--- src/rtl/keypad_scanner.sv ---
// Row-scanning, debouncing 5x4 keypad front end for the calculator control FSM.
// Produces one single-cycle event pulse per accepted key press, with no auto-repeat.
module keypad_scanner #(
    parameter int SCAN_DIV       = 4,
    parameter int DEBOUNCE_SCANS = 3
) (
    input  logic       clock,
    input  logic       reset,
    input  logic [3:0] col_n,
    output logic [4:0] row_n,
    output logic       dig_in,
    output logic       op_in,
    output logic       ex_in,
    output logic       bksp_in,
    output logic       reset_in,
    output logic       MS_in,
    output logic       MR_in,
    output logic       MC_in,
    output logic [3:0] digit,
    output logic [1:0] op_code,
    output logic       key_held
);

    localparam int DW = $clog2(SCAN_DIV);
    localparam int CW = $clog2(DEBOUNCE_SCANS + 1);

    typedef enum logic [1:0] {
        IDLE         = 2'd0,
        PRESS_WAIT   = 2'd1,
        HELD         = 2'd2,
        RELEASE_WAIT = 2'd3
    } state_t;

    logic [3:0]    col_meta_r;
    logic [3:0]    col_sync_r;
    logic [2:0]    row_r;
    logic [DW-1:0] dwell_r;
    logic [1:0]    acc_cnt_r;
    logic [4:0]    acc_idx_r;
    state_t        state_r;
    state_t        state_s;
    logic [CW-1:0] cnt_r;
    logic [CW-1:0] cnt_s;
    logic [CW-1:0] cnt_inc_s;
    logic [4:0]    cand_r;
    logic [4:0]    cand_s;
    logic          key_held_s;
    logic          emit_s;
    logic          sample_s;
    logic          frame_done_s;
    logic [3:0]    hits_s;
    logic [1:0]    row_cnt_s;
    logic [1:0]    row_col_s;
    logic [1:0]    base_cnt_s;
    logic [4:0]    base_idx_s;
    logic [2:0]    sum_s;
    logic [1:0]    frame_cnt_s;
    logic [4:0]    frame_idx_s;
    logic          is_none_s;
    logic          is_key_s;

    assign sample_s     = (dwell_r == DW'(SCAN_DIV - 1));
    assign frame_done_s = sample_s && (row_r == 3'd4);
    assign hits_s       = ~col_sync_r;
    assign is_none_s    = (frame_cnt_s == 2'd0);
    assign is_key_s     = (frame_cnt_s == 2'd1);
    assign cnt_inc_s    = (cnt_r == CW'(DEBOUNCE_SCANS)) ? cnt_r : cnt_r + CW'(1);

    // Two-flop synchroniser for the asynchronous column inputs
    always_ff @(posedge clock) begin
        if (reset) begin
            col_meta_r <= 4'hF;
            col_sync_r <= 4'hF;
        end else begin
            col_meta_r <= col_n;
            col_sync_r <= col_meta_r;
        end
    end

    // Free-running dwell/row counters and one-hot active-low row drive
    always_ff @(posedge clock) begin
        if (reset) begin
            dwell_r <= '0;
            row_r   <= 3'd0;
            row_n   <= 5'b11110;
        end else if (sample_s) begin
            dwell_r <= '0;
            row_r   <= (row_r == 3'd4) ? 3'd0 : row_r + 3'd1;
            row_n   <= (row_r == 3'd4) ? 5'b11110 : {row_n[3:0], row_n[4]};
        end else begin
            dwell_r <= dwell_r + DW'(1);
        end
    end

    // Classify this row's columns and fold them into the running frame code (count saturates at 2)
    always_comb begin
        row_cnt_s = 2'd0;
        row_col_s = 2'd0;
        for (int c = 0; c < 4; c++) begin
            if (hits_s[c]) begin
                row_cnt_s = (row_cnt_s == 2'd2) ? 2'd2 : row_cnt_s + 2'd1;
                row_col_s = 2'(c);
            end else begin
                row_cnt_s = row_cnt_s;
            end
        end
        base_cnt_s  = (row_r == 3'd0) ? 2'd0 : acc_cnt_r;
        base_idx_s  = (row_r == 3'd0) ? 5'd0 : acc_idx_r;
        sum_s       = {1'b0, base_cnt_s} + {1'b0, row_cnt_s};
        frame_cnt_s = (sum_s >= 3'd2) ? 2'd2 : sum_s[1:0];
        frame_idx_s = (row_cnt_s == 2'd1) ? ({row_r[2:0], 2'b00} + {3'b000, row_col_s}) : base_idx_s;
    end

    // Frame code accumulator, updated at every row sample
    always_ff @(posedge clock) begin
        if (reset) begin
            acc_cnt_r <= 2'd0;
            acc_idx_r <= 5'd0;
        end else if (sample_s) begin
            acc_cnt_r <= frame_cnt_s;
            acc_idx_r <= frame_idx_s;
        end else begin
            acc_cnt_r <= acc_cnt_r;
            acc_idx_r <= acc_idx_r;
        end
    end

    // Debounce FSM state register; reset waits for a release so a key held through reset is ignored
    always_ff @(posedge clock) begin
        if (reset) begin
            state_r  <= RELEASE_WAIT;
            cnt_r    <= '0;
            cand_r   <= 5'd0;
            key_held <= 1'b0;
        end else begin
            state_r  <= state_s;
            cnt_r    <= cnt_s;
            cand_r   <= cand_s;
            key_held <= key_held_s;
        end
    end

    // Debounce FSM next-state logic, evaluated once per completed frame
    always_comb begin
        state_s    = state_r;
        cnt_s      = cnt_r;
        cand_s     = cand_r;
        key_held_s = key_held;
        emit_s     = 1'b0;
        if (frame_done_s) begin
            case (state_r)
                IDLE: begin
                    if (is_key_s) begin
                        cand_s = frame_idx_s;
                        cnt_s  = CW'(1);
                        if (DEBOUNCE_SCANS == 1) begin
                            emit_s     = 1'b1;
                            key_held_s = 1'b1;
                            state_s    = HELD;
                        end else begin
                            state_s = PRESS_WAIT;
                        end
                    end else begin
                        state_s = IDLE;
                    end
                end
                PRESS_WAIT: begin
                    if (is_key_s && (frame_idx_s == cand_r)) begin
                        cnt_s = cnt_inc_s;
                        if (cnt_inc_s == CW'(DEBOUNCE_SCANS)) begin
                            emit_s     = 1'b1;
                            key_held_s = 1'b1;
                            state_s    = HELD;
                        end else begin
                            state_s = PRESS_WAIT;
                        end
                    end else begin
                        cnt_s   = '0;
                        state_s = IDLE;
                    end
                end
                HELD: begin
                    if (is_none_s) begin
                        cnt_s = CW'(1);
                        if (DEBOUNCE_SCANS == 1) begin
                            key_held_s = 1'b0;
                            state_s    = IDLE;
                        end else begin
                            state_s = RELEASE_WAIT;
                        end
                    end else begin
                        state_s = HELD;
                    end
                end
                RELEASE_WAIT: begin
                    if (is_none_s) begin
                        cnt_s = cnt_inc_s;
                        if (cnt_inc_s == CW'(DEBOUNCE_SCANS)) begin
                            key_held_s = 1'b0;
                            state_s    = IDLE;
                        end else begin
                            state_s = RELEASE_WAIT;
                        end
                    end else begin
                        cnt_s   = '0;
                        state_s = HELD;
                    end
                end
                default: begin
                    state_s = IDLE;
                end
            endcase
        end else begin
            state_s = state_r;
        end
    end

    // Registered event pulses and held data values, decoded from the key map
    always_ff @(posedge clock) begin
        if (reset) begin
            dig_in   <= 1'b0;
            op_in    <= 1'b0;
            ex_in    <= 1'b0;
            bksp_in  <= 1'b0;
            reset_in <= 1'b0;
            MS_in    <= 1'b0;
            MR_in    <= 1'b0;
            MC_in    <= 1'b0;
            digit    <= 4'd0;
            op_code  <= 2'd0;
        end else begin
            dig_in   <= 1'b0;
            op_in    <= 1'b0;
            ex_in    <= 1'b0;
            bksp_in  <= 1'b0;
            reset_in <= 1'b0;
            MS_in    <= 1'b0;
            MR_in    <= 1'b0;
            MC_in    <= 1'b0;
            if (emit_s) begin
                case (cand_s)
                    5'd0:  begin dig_in <= 1'b1; digit <= 4'd1; end
                    5'd1:  begin dig_in <= 1'b1; digit <= 4'd2; end
                    5'd2:  begin dig_in <= 1'b1; digit <= 4'd3; end
                    5'd3:  begin op_in  <= 1'b1; op_code <= 2'b00; end
                    5'd4:  begin dig_in <= 1'b1; digit <= 4'd4; end
                    5'd5:  begin dig_in <= 1'b1; digit <= 4'd5; end
                    5'd6:  begin dig_in <= 1'b1; digit <= 4'd6; end
                    5'd7:  begin op_in  <= 1'b1; op_code <= 2'b01; end
                    5'd8:  begin dig_in <= 1'b1; digit <= 4'd7; end
                    5'd9:  begin dig_in <= 1'b1; digit <= 4'd8; end
                    5'd10: begin dig_in <= 1'b1; digit <= 4'd9; end
                    5'd11: begin op_in  <= 1'b1; op_code <= 2'b10; end
                    5'd12: bksp_in  <= 1'b1;
                    5'd13: begin dig_in <= 1'b1; digit <= 4'd0; end
                    5'd14: ex_in    <= 1'b1;
                    5'd15: begin op_in  <= 1'b1; op_code <= 2'b11; end
                    5'd16: reset_in <= 1'b1;
                    5'd17: MS_in    <= 1'b1;
                    5'd18: MR_in    <= 1'b1;
                    5'd19: MC_in    <= 1'b1;
                    default: dig_in <= 1'b0;
                endcase
            end else begin
                digit <= digit;
            end
        end
    end

endmodule
--- config.mk ---
export PLATFORM = ihp-sg13g2
export DESIGN_NAME = keypad_scanner
export DESIGN_NICKNAME = d
export VERILOG_FILES = /design/src/rtl/keypad_scanner.sv
export SDC_FILE = /design/constraint.sdc
export NUM_CORES = 1
export LEC_CHECK = 0
export ABC_AREA = 1
export ABC_CLOCK_PERIOD_IN_PS = 2400
export BUFFER_PORTS_ARGS = -buffer_cell sg13g2_buf_2
export CORE_ASPECT_RATIO = 1.4
export CORE_MARGIN = 35
export CORE_UTILIZATION = 50
export DETAILED_ROUTE_END_ITERATION = 16
export PLACE_DENSITY = 0.7
export REMOVE_ABC_BUFFERS = 1
export SLEW_MARGIN = 30
export SYNTH_ARGS = -nofsm -noshare
export SYNTH_HDL_FRONTEND = slang
export SYNTH_SLANG_ARGS = --single-unit
--- constraint.sdc ---
create_clock -name clock -period 2.4 [get_ports clock]
set_input_delay 0.12 -clock clock [delete_from_list [all_inputs] [get_ports clock]]
set_output_delay 0.12 -clock clock [all_outputs]
set_load 0.01 [all_outputs]
==> results.py, run 1 <==
metrics = {
    "worst_setup_path": {
        "worstPathMaxFanout": 8,
        "end_kind": "flip-flop",
        "start_kind": "flip-flop",
        "crit_required_ps": 2520,
        "critPathKind": "flip-flop to flip-flop",
        "arrival_ps": 2270,
    },
    "floorplan": {
        "die_height_um": 183,
        "row_count": 29,
        "start_util": 0.516,
        "die_x_um": 151,
        "boundaryPins": 26,
        "core_area_um2": 8840,
        "num_tap_cells": 0,
        "dieArea_um2": 27600,
    },
    "place": {
        "numPortBuffers": 25,
        "placed_area_um2": 5150,
        "dpl_worst_slack_ps": 174,
        "routabilityCongestion": 0.490,
        "dp_hpwl_mm": 6.31,
    },
    "power": {
        "p_leak_nw": 233,
        "ir_worst_vdd_mv": 3.25,
        "p_per_area_nw_per_um2": 286,
        "total_power_mw": 1.54,
    },
    "synth": {
        "synth_cells": 310,
        "synth_compound_area_frac": 0.0971,
        "synth.distinct_cells": 28,
        "synth_xor_area_frac": 0.00955,
        "synth.yosys.seq_area_share": 0.527,
        "synth_warnings": 1,
        "syn_avg_cell_area_um2": 14.7,
        "synth.top_cell.area_share": 0.527,
        "synth_mux_area_frac": 0,
        "synth-simple-area-share": 0.299,
        "synth_comb_area_leader": "simple AND/OR/NAND/NOR gates",
        "ys_seq_elements": 49,
        "yosysTopAreaCell": "dfrbpq_1",
        "synth_area_leaders": "dfrbpq_1, nand2_1, nor2_1",
        "synth_area_um2": 4560,
    },
    "timing": {
        "drv_slew": 0,
        "final-setup-viol-count": 0,
        "finalHoldViolCount": 0,
        "post-route-period-util": 0.894,
        "worst_pin_slew_ps": 351,
        "skew_ps": 7.23,
        "finalCriticalPeriod_ps": 2150,
        "setup_slack_ps": 254,
        "fmax_mhz": 466,
        "slew_headroom": 0.860,
        "drv_fanout": 0,
    },
    "route": {
        "drc": 0,
        "dr.pass1.iters": 4,
        "ant_nets": 0,
        "drt_iter0_markers": 118,
        "wl_per_cell_um": 19.5,
        "finalWirelength_mm": 7.97,
        "via_per_inst": 5.29,
        "dr_total_vias": 2158,
    },
    "clock_network": {
        "clk_pin_slew_ps": 50,
        "clock_sinks": 49,
        "cts_buffer_depth": 2,
        "root_buffer": "buf_4",
        "cts_hold_buf": 0,
        "numCtsBuffers": 9,
        "clock_latency_ps": 240,
        "cts_max_level": 3,
        "tritoncts": "done",
    },
    "run_status": {
        "status": "complete, no violations",
    },
    "finish": {
        "fin_area_um2": 5360,
        "layout.nets": 409,
        "num_antenna_cells": 0,
        "area_growth_pct": 17.6,
        "layout-drive-gt1-share": 0.137,
        "utilization": 0.606,
    },
    "run": {
        "cap_violations": 0,
    },
    "global_route": {
        "grt_pass1_vias": 2097,
        "grt_usage": 0.0414,
        "grt_max_degree": 9,
        "antenna_found_initial": 0,
        "grt_pass1_wl_mm": 12.8,
        "gr-total-overflow": 0,
    },
    "min_path": {
        "hold_class": "input port to flip-flop",
    },
}
flip-flops by register name (all words and copies together), names as in the netlist, 2 cells and up:
name / cells
state_r: 2
op_code: 2
row_n: 5
col_meta_r: 4
acc_idx_r: 5
col_sync_r: 4
row_r: 3
dwell_r: 2
cnt_r: 2
acc_cnt_r: 2
cand_r: 5
digit: 4
layer usage:
layer | vias to the layer above | track usage | wire, um
Metal5 | - | 0 | 0
Metal4 | 0 | 0 | 269
Metal3 | 47 | 0.0598 | 3100
Metal2 | 938 | 0.111 | 4600
Metal1 | 1173 | - | -
synthesized netlist by cell type:
master,instances
nor2b_2,1
tiehi,1
a221oi_1,2
a21o_1,1
nor2_1,36
nor2_2,9
inv_1,38
a22oi_1,1
nand2_1,51
nand2b_1,13
inv_2,2
xnor2_1,2
and2_1,2
buf_1,3
or3_1,1
nand2_2,5
o21ai_1,27
buf_2,2
dfrbpq_1,49
buf_4,1
nor3_1,14
a21oi_1,16
xor2_1,1
nor4_1,2
buf_8,1
nor3_2,1
nand3_1,18
nor2b_1,10
through the flow:
step           cells  TNS, ps  hold WS (ps)
2_1_floorplan    351        0           173
3_3_place_gp     389        0           259
3_5_place_dp     389        0           260
4_1_cts          405        0          27.6
5_1_grt          408    -10.1          5.04
6_report         408        0          36.9
placed cells by master (no fill, tap or decap):
master    instances
a21o_1            1
a21oi_1          16
a221oi_1          2
a22oi_1           1
and2_1            2
buf_1            14
buf_2            26
buf_4            10
dfrbpq_1         49
inv_1            45
inv_2             2
nand2_1          51
nand2_2           5
nand2b_1         13
nand3_1          18
nor2_1           35
nor2_2           10
nor2b_1          10
nor2b_2           1
nor3_1           13
nor3_2            2
nor4_1            2
o21ai_1          27
or3_1             1
tiehi            49
xnor2_1           2
xor2_1            1
power by group:
group          total (mW)  switching [mW]  internal [mW]
logic              0.0931          0.0626         0.0305
registers            1.11          0.0128           1.10
clock network       0.331           0.184          0.147
worst max-delay path, cell delays in order, from the launching register on:
cell and delay [ps]:
dfrbpq_1 220, nand2_2 60, nor2_1 80, nor2_1 70, nor2b_2 80, buf_1 160
inv_1 70, o21ai_1 160, inv_1 110, nand2_1 60, nand3_1 100, nor3_2 160
nand2_1 140, nor2_2 160, buf_1 180, nand2_2 80, nand2_1 40, nand2_1 40
nor2b_1 50
layout make-up:
class,count,area (um2)
fill,507,3480
clock inverter,7,38.1
clock buffer,9,131
multi-input combinational,213,1860
inverter,40,221
tie,49,356
sequential,49,2400
timing repair buffer,41,352
cell families after synthesis:
family	count (synthesis)
flops	49
xor+xnor	3
other cells	1
compound gates	47
buf+inv	47
simple gates	163
path summary, 6_finish.rpt:
check	slack, ps	cells past startpoint	startpoint	end
worst max-delay path	250	18	col_sync_r[2]$_SDFF_PP1_	digit[2]$_SDFFE_PP0P_
worst min-delay path	40	2	col_n[2]	col_meta_r[2]$_SDFF_PP1_
worst max register to register	250	18	col_sync_r[2]$_SDFF_PP1_	digit[2]$_SDFFE_PP0P_
worst min register to register	270	1	col_meta_r[3]$_SDFF_PP1_	col_sync_r[3]$_SDFF_PP1_
repair_timing:
action	in CTS	in global routing
setup endpoints to repair	0	14
setup buffers	0	3
gates resized for setup	0	2
Note: power is estimated with default switching activity, not from simulation.
==> inputs of run 2 (changes only) <==
--- a/config.mk
+++ b/config.mk
@@ -5,15 +5,16 @@
 export SDC_FILE = /design/constraint.sdc
 export NUM_CORES = 1
 export LEC_CHECK = 0
-export ABC_AREA = 1
+export ABC_AREA = 0
 export ABC_CLOCK_PERIOD_IN_PS = 2400
 export BUFFER_PORTS_ARGS = -buffer_cell sg13g2_buf_2
 export CORE_ASPECT_RATIO = 1.4
 export CORE_MARGIN = 35
 export CORE_UTILIZATION = 50
 export DETAILED_ROUTE_END_ITERATION = 16
-export PLACE_DENSITY = 0.7
+export PLACE_DENSITY = 0.69
 export REMOVE_ABC_BUFFERS = 1
+export SKIP_CTS_REPAIR_TIMING = 1
 export SLEW_MARGIN = 30
 export SYNTH_ARGS = -nofsm -noshare
 export SYNTH_HDL_FRONTEND = slang
==> run 2 against run 1 <==
  * Sequential share of layout area is 3.3 points lower
  * Clock power hardly changed
  * Via count grew 9.8%
  * Combinational power increased by 11%
  * Setup slack better by 9.8 ps
  * Area after synthesis rose by 14%
  * Power about the same
  * Die area rose by 8.2%
  * Critical endpoint is now digit[3]$_SDFFE_PP0P_
  * Largest power group unchanged
  * Highest routed layer unchanged
==> results.py, run 2 <==
metrics = {
    "global_route": {
        "grt_pass1_wl_mm": 14.4,
        "gr-total-overflow": 0,
        "grt_usage": 0.0422,
        "grt_pass1_vias": 2317,
        "grt_max_degree": 9,
        "antenna_found_initial": 0,
    },
    "clock_network": {
        "clock_sinks": 49,
        "numCtsBuffers": 9,
        "clock_latency_ps": 240,
        "cts_max_level": 3,
        "root_buffer": "buf_4",
        "cts_buffer_depth": 2,
        "tritoncts": "done",
        "clk_pin_slew_ps": 50,
    },
    "route": {
        "ant_nets": 0,
        "drt_iter0_markers": 180,
        "wl_per_cell_um": 21.8,
        "finalWirelength_mm": 8.96,
        "drc": 0,
        "wl_metal4_um": 608,
        "via_per_inst": 5.75,
        "metal2_length_mm": 4.63,
        "dr_total_vias": 2370,
        "metal3WireLength_mm": 3.72,
        "dr.pass1.iters": 4,
    },
    "timing": {
        "rsz0062_at_grt": "no",
        "drv_slew": 0,
        "finalHoldViolCount": 0,
        "skew_ps": 10.5,
        "final-setup-viol-count": 0,
        "finalCriticalPeriod_ps": 2140,
        "tns_ps": 0,
        "fmax_mhz": 468,
        "post-route-period-util": 0.890,
        "worst_pin_slew_ps": 311,
        "slew_headroom": 0.876,
        "drv_fanout": 0,
    },
    "place": {
        "place_inst": 396,
        "dp_hpwl_mm": 7.27,
        "numPortBuffers": 25,
        "routabilityCongestion": 0.489,
    },
    "synth": {
        "ys.flop_type": "dfrbpq_1",
        "synth_common_cells": "dfrbpq_1, nor2_1, nand2_1, o21ai_1, a21oi_1",
        "synth.top_cell.area_share": 0.460,
        "synth_compound_area_frac": 0.117,
        "synth.distinct_cells": 37,
        "synth_cells": 322,
        "synth.yosys.seq_area_share": 0.460,
        "synth_comb_area_leader": "simple AND/OR/NAND/NOR gates",
        "syn_avg_cell_area_um2": 16.2,
        "synth_mux_area_frac": 0.0477,
        "synth_most_common_cell": "dfrbpq_1",
        "ys_seq_elements": 49,
        "synth_warnings": 1,
        "synth-simple-area-share": 0.275,
        "synth_area_um2": 5220,
        "synth_area_leaders": "dfrbpq_1, nor2_1, o21ai_1",
        "synth_xor_area_frac": 0.0250,
        "yosysTopAreaCell": "dfrbpq_1",
    },
    "floorplan": {
        "core_area_um2": 10100,
        "dieArea_um2": 29800,
        "die_x_um": 156,
        "die_height_um": 191,
        "num_tap_cells": 0,
        "row_count": 31,
        "boundaryPins": 26,
        "start_util": 0.518,
    },
    "finish": {
        "multi_input_comb_area_um2": 2430,
        "utilization": 0.575,
        "layout.nets": 413,
        "seq_area_um2": 2400,
        "layout-drive-gt1-share": 0.126,
        "n_fill_cell": 580,
        "reg_top3": "acc_idx_r: 5 flops, cand_r: 5 flops, row_n: 5 flops",
        "layout_common_cells": "dfrbpq_1, tiehi, nor2_1",
        "fin_cells": 412,
        "area_growth_pct": 11.0,
        "num_antenna_cells": 0,
    },
    "worst_setup_path": {
        "crit_slowest_cell": "nand3_1",
        "critPathKind": "flip-flop to flip-flop",
        "crit_required_ps": 2500,
        "end_kind": "flip-flop",
        "arrival_ps": 2240,
        "worstPathMaxFanout": 8,
        "r2r_cells": 9,
        "path_cells": "buf_1 > and2_2 > a22oi_1 > mux2_2 > xnor2_1 > nor3_1 > nand3_1 > or3_1 > a21oi_1",
        "start_kind": "flip-flop",
        "max_stage_delay_ps": 350,
    },
    "power": {
        "p_per_area_nw_per_um2": 265,
        "p_leak_nw": 286,
        "ir_worst_vdd_mv": 3.44,
    },
    "run_status": {
        "status": "complete, no violations",
    },
    "min_path": {
        "holdPathStages": 2,
        "hold_class": "input port to flip-flop",
    },
    "run": {
        "cap_violations": 0,
    },
}
-- run 2: kinds of logic after synthesis --
family,count (synthesis)
other,1
AOI/OAI and AO/OA,62
xor gates and xnor gates,9
buffers and inverters,30
DFF,49
muxes,13
and+or+nand+nor,158
-- run 2: through the flow --
step	setup WS (ps)	hold WS, ps	area (um2)	total power, mW
after floorplan	454	173	5230	1.19
after global placement	340	269	5620	1.22
after detailed placement	262	272	5620	1.22
after CTS	233	41.2	5790	1.55
after global routing	14.2	26.0	5790	1.59
final	263	54.4	5790	1.54
-- run 2: layer usage --
| metal | global-route usage | part of all wire | up-vias |
|---|---|---|---|
| Metal1 | - | - | 1259 |
| Metal2 | 0.109 | 0.52 | 1022 |
| Metal5 | 0 | 0 | - |
| Metal3 | 0.0622 | 0.42 | 89 |
| Metal4 | 0.00282 | 0.068 | 0 |
-- run 2: worst paths after layout --
path | slack, ps | start | endpoint
max | 260 | col_sync_r[0]$_SDFF_PP1_ | digit[3]$_SDFFE_PP0P_
max reg2reg | 260 | col_sync_r[0]$_SDFF_PP1_ | digit[3]$_SDFFE_PP0P_
min | 50 | col_n[1] | col_meta_r[1]$_SDFF_PP1_
min reg2reg | 290 | col_meta_r[0]$_SDFF_PP1_ | col_sync_r[0]$_SDFF_PP1_
-- run 2: final cells by class --
type,instances,area share
Inverter,9,0.00846
Clock buffer,9,0.0226
Multi-Input combinational cell,242,0.419
Tie cell,49,0.0614
Clock inverter,7,0.00658
Sequential cell,49,0.415
Timing Repair Buffer,47,0.0668
-- run 2: power breakdown --
part           switching [mW]  internal (mW)  total (mW)
combinational          0.0628         0.0401       0.103
clock                   0.184          0.147       0.331
sequential            0.00885           1.09        1.10
total                   0.255           1.28        1.54
-- run 2: worst max-delay path: cells and delay by family (launching register included) --
family          cells  cell delay, ps
compound gates      2             320
xor+xnor            1             130
buf+inv             1             120
flops               1             220
mux                 1             290
simple gates        4             930
==> inputs of run 3 (changes only) <==
--- a/config.mk
+++ b/config.mk
@@ -6,7 +6,7 @@
 export NUM_CORES = 1
 export LEC_CHECK = 0
 export ABC_AREA = 0
-export ABC_CLOCK_PERIOD_IN_PS = 2400
+export ABC_CLOCK_PERIOD_IN_PS = 2600
 export BUFFER_PORTS_ARGS = -buffer_cell sg13g2_buf_2
 export CORE_ASPECT_RATIO = 1.4
 export CORE_MARGIN = 35
==> constraint.sdc (replaced) <==
create_clock -name clock -period 2.6 [get_ports clock]
set_input_delay 0.13 -clock clock [delete_from_list [all_inputs] [get_ports clock]]
set_output_delay 0.13 -clock clock [all_outputs]
set_load 0.01 [all_outputs]
==> run 3 against run 2 <==
  * Via count is 1.5% higher
  * Critical endpoint unchanged
  * Die area stayed put
  * Setup slack better by 86 ps
  * Routed wire length is 3.4% higher
  * Critical path type unchanged
==> results.py, run 3 (synthesis results as in run 2) <==
metrics = {
    "finish": {
        "seq_area_um2": 2400,
        "fin_cells": 411,
        "area_growth_pct": 10.8,
        "layout-drive-gt1-share": 0.127,
        "layout_common_cells": "dfrbpq_1, tiehi, nor2_1",
        "n_fill_cell": 580,
        "reg_top3": "acc_idx_r: 5 flops, cand_r: 5 flops, row_n: 5 flops",
        "num_antenna_cells": 0,
        "layout.nets": 412,
        "fin_area_um2": 5780,
        "multi_input_comb_area_um2": 2430,
        "utilization": 0.574,
    },
    "worst_setup_path": {
        "critPathKind": "flip-flop to flip-flop",
        "end_kind": "flip-flop",
        "arrival_ps": 2360,
        "r2r_cells": 9,
        "crit_required_ps": 2710,
        "r2r_slack_ps": 350,
        "start_kind": "flip-flop",
        "worstPathMaxFanout": 8,
    },
    "floorplan": {
        "dieArea_um2": 29800,
        "die_height_um": 191,
        "core_area_um2": 10100,
        "row_count": 31,
        "num_tap_cells": 0,
        "boundaryPins": 26,
        "start_util": 0.518,
        "die_x_um": 156,
    },
    "run": {
        "cap_violations": 0,
    },
    "route": {
        "drt_iter0_markers": 182,
        "wl_per_cell_um": 22.6,
        "dr_total_vias": 2406,
        "drc": 0,
        "wl_metal4_um": 442,
        "metal3WireLength_mm": 3.78,
        "finalWirelength_mm": 9.27,
        "metal2_length_mm": 5.05,
        "ant_nets": 0,
        "dr.pass1.iters": 4,
        "via_per_inst": 5.85,
    },
    "clock_network": {
        "numCtsBuffers": 9,
        "tritoncts": "done",
        "clk_pin_slew_ps": 50,
        "cts_buffer_depth": 2,
        "clock_latency_ps": 240,
        "clock_sinks": 49,
        "root_buffer": "buf_4",
        "cts_max_level": 3,
    },
    "global_route": {
        "gr-total-overflow": 0,
        "grt_pass1_vias": 2420,
        "antenna_found_initial": 0,
        "grt_pass1_wl_mm": 15.2,
        "grt_max_degree": 9,
        "grt_usage": 0.0441,
    },
    "power": {
        "ir_worst_vdd_mv": 1.43,
        "p_per_area_nw_per_um2": 245,
        "p_leak_nw": 286,
    },
    "run_status": {
        "status": "complete, no violations",
    },
    "place": {
        "dpl_worst_slack_ps": 341,
        "place_inst": 395,
        "numPortBuffers": 25,
        "dp_hpwl_mm": 7.47,
        "routabilityCongestion": 0.485,
        "placed_area_um2": 5610,
    },
    "timing": {
        "post-route-period-util": 0.866,
        "drv_slew": 0,
        "fmax_mhz": 444,
        "slew_headroom": 0.859,
        "tns_ps": 0,
        "rsz0062_at_grt": "no",
        "skew_ps": 4.42,
        "final-setup-viol-count": 0,
        "finalHoldViolCount": 0,
        "worst_pin_slew_ps": 354,
        "drv_fanout": 0,
        "setup_slack_ps": 349,
        "finalCriticalPeriod_ps": 2250,
    },
    "min_path": {
        "holdPathStages": 2,
        "hold_class": "input port to flip-flop",
    },
}
## run 3: cell types whose count changed in the layout (fill, tap and decap cells not counted)
cell	previous run	this run
buf_1	22	21
## run 3: worst max-delay path, stage by stage (launching register included)
cell and delay [ps]:
dfrbpq_1 230, buf_1 150, xor2_1 90, a22oi_1 290, mux2_2 300, xnor2_1 130, nor3_1 260, nand3_1 390
or3_1 220, a21oi_1 70
## run 3: metrics by stage
stage	hold WS (ps)	power (mW)
after floorplan	183	1.09
after global placement	269	1.12
after detailed placement	273	1.13
after CTS	45.5	1.43
after global routing	30.2	1.47
final	55.8	1.42
## run 3: routing by layer
layer | global-route usage | share of wire | vias to the layer above
Metal5 | 0 | 0 | -
Metal4 | 0 | 0.048 | 0
Metal3 | 0.0621 | 0.41 | 67
Metal2 | 0.120 | 0.54 | 1078
Metal1 | - | - | 1261
## run 3: power by group
part / total, mW / switching [mW] / internal, mW
Combinational: 0.0956 / 0.0586 / 0.0370
Sequential: 1.02 / 0.00912 / 1.01
Clock: 0.302 / 0.167 / 0.136
## run 3: cell type report
class,count,area share
Clock buffer,9,0.0226
Clock inverter,7,0.00659
Inverter,9,0.00847
Multi-Input combinational cell,242,0.420
Sequential cell,49,0.415
Tie cell,49,0.0615
Timing Repair Buffer,46,0.0656
## run 3: path summary, 6_finish.rpt
path | start | to
worst max-delay path | col_sync_r[0]$_SDFF_PP1_ | digit[3]$_SDFFE_PP0P_
worst min-delay path | reset | cand_r[4]$_SDFF_PP0_
worst max register to register | col_sync_r[0]$_SDFF_PP1_ | digit[3]$_SDFFE_PP0P_
worst min register to register | col_meta_r[1]$_SDFF_PP1_ | col_sync_r[1]$_SDFF_PP1_
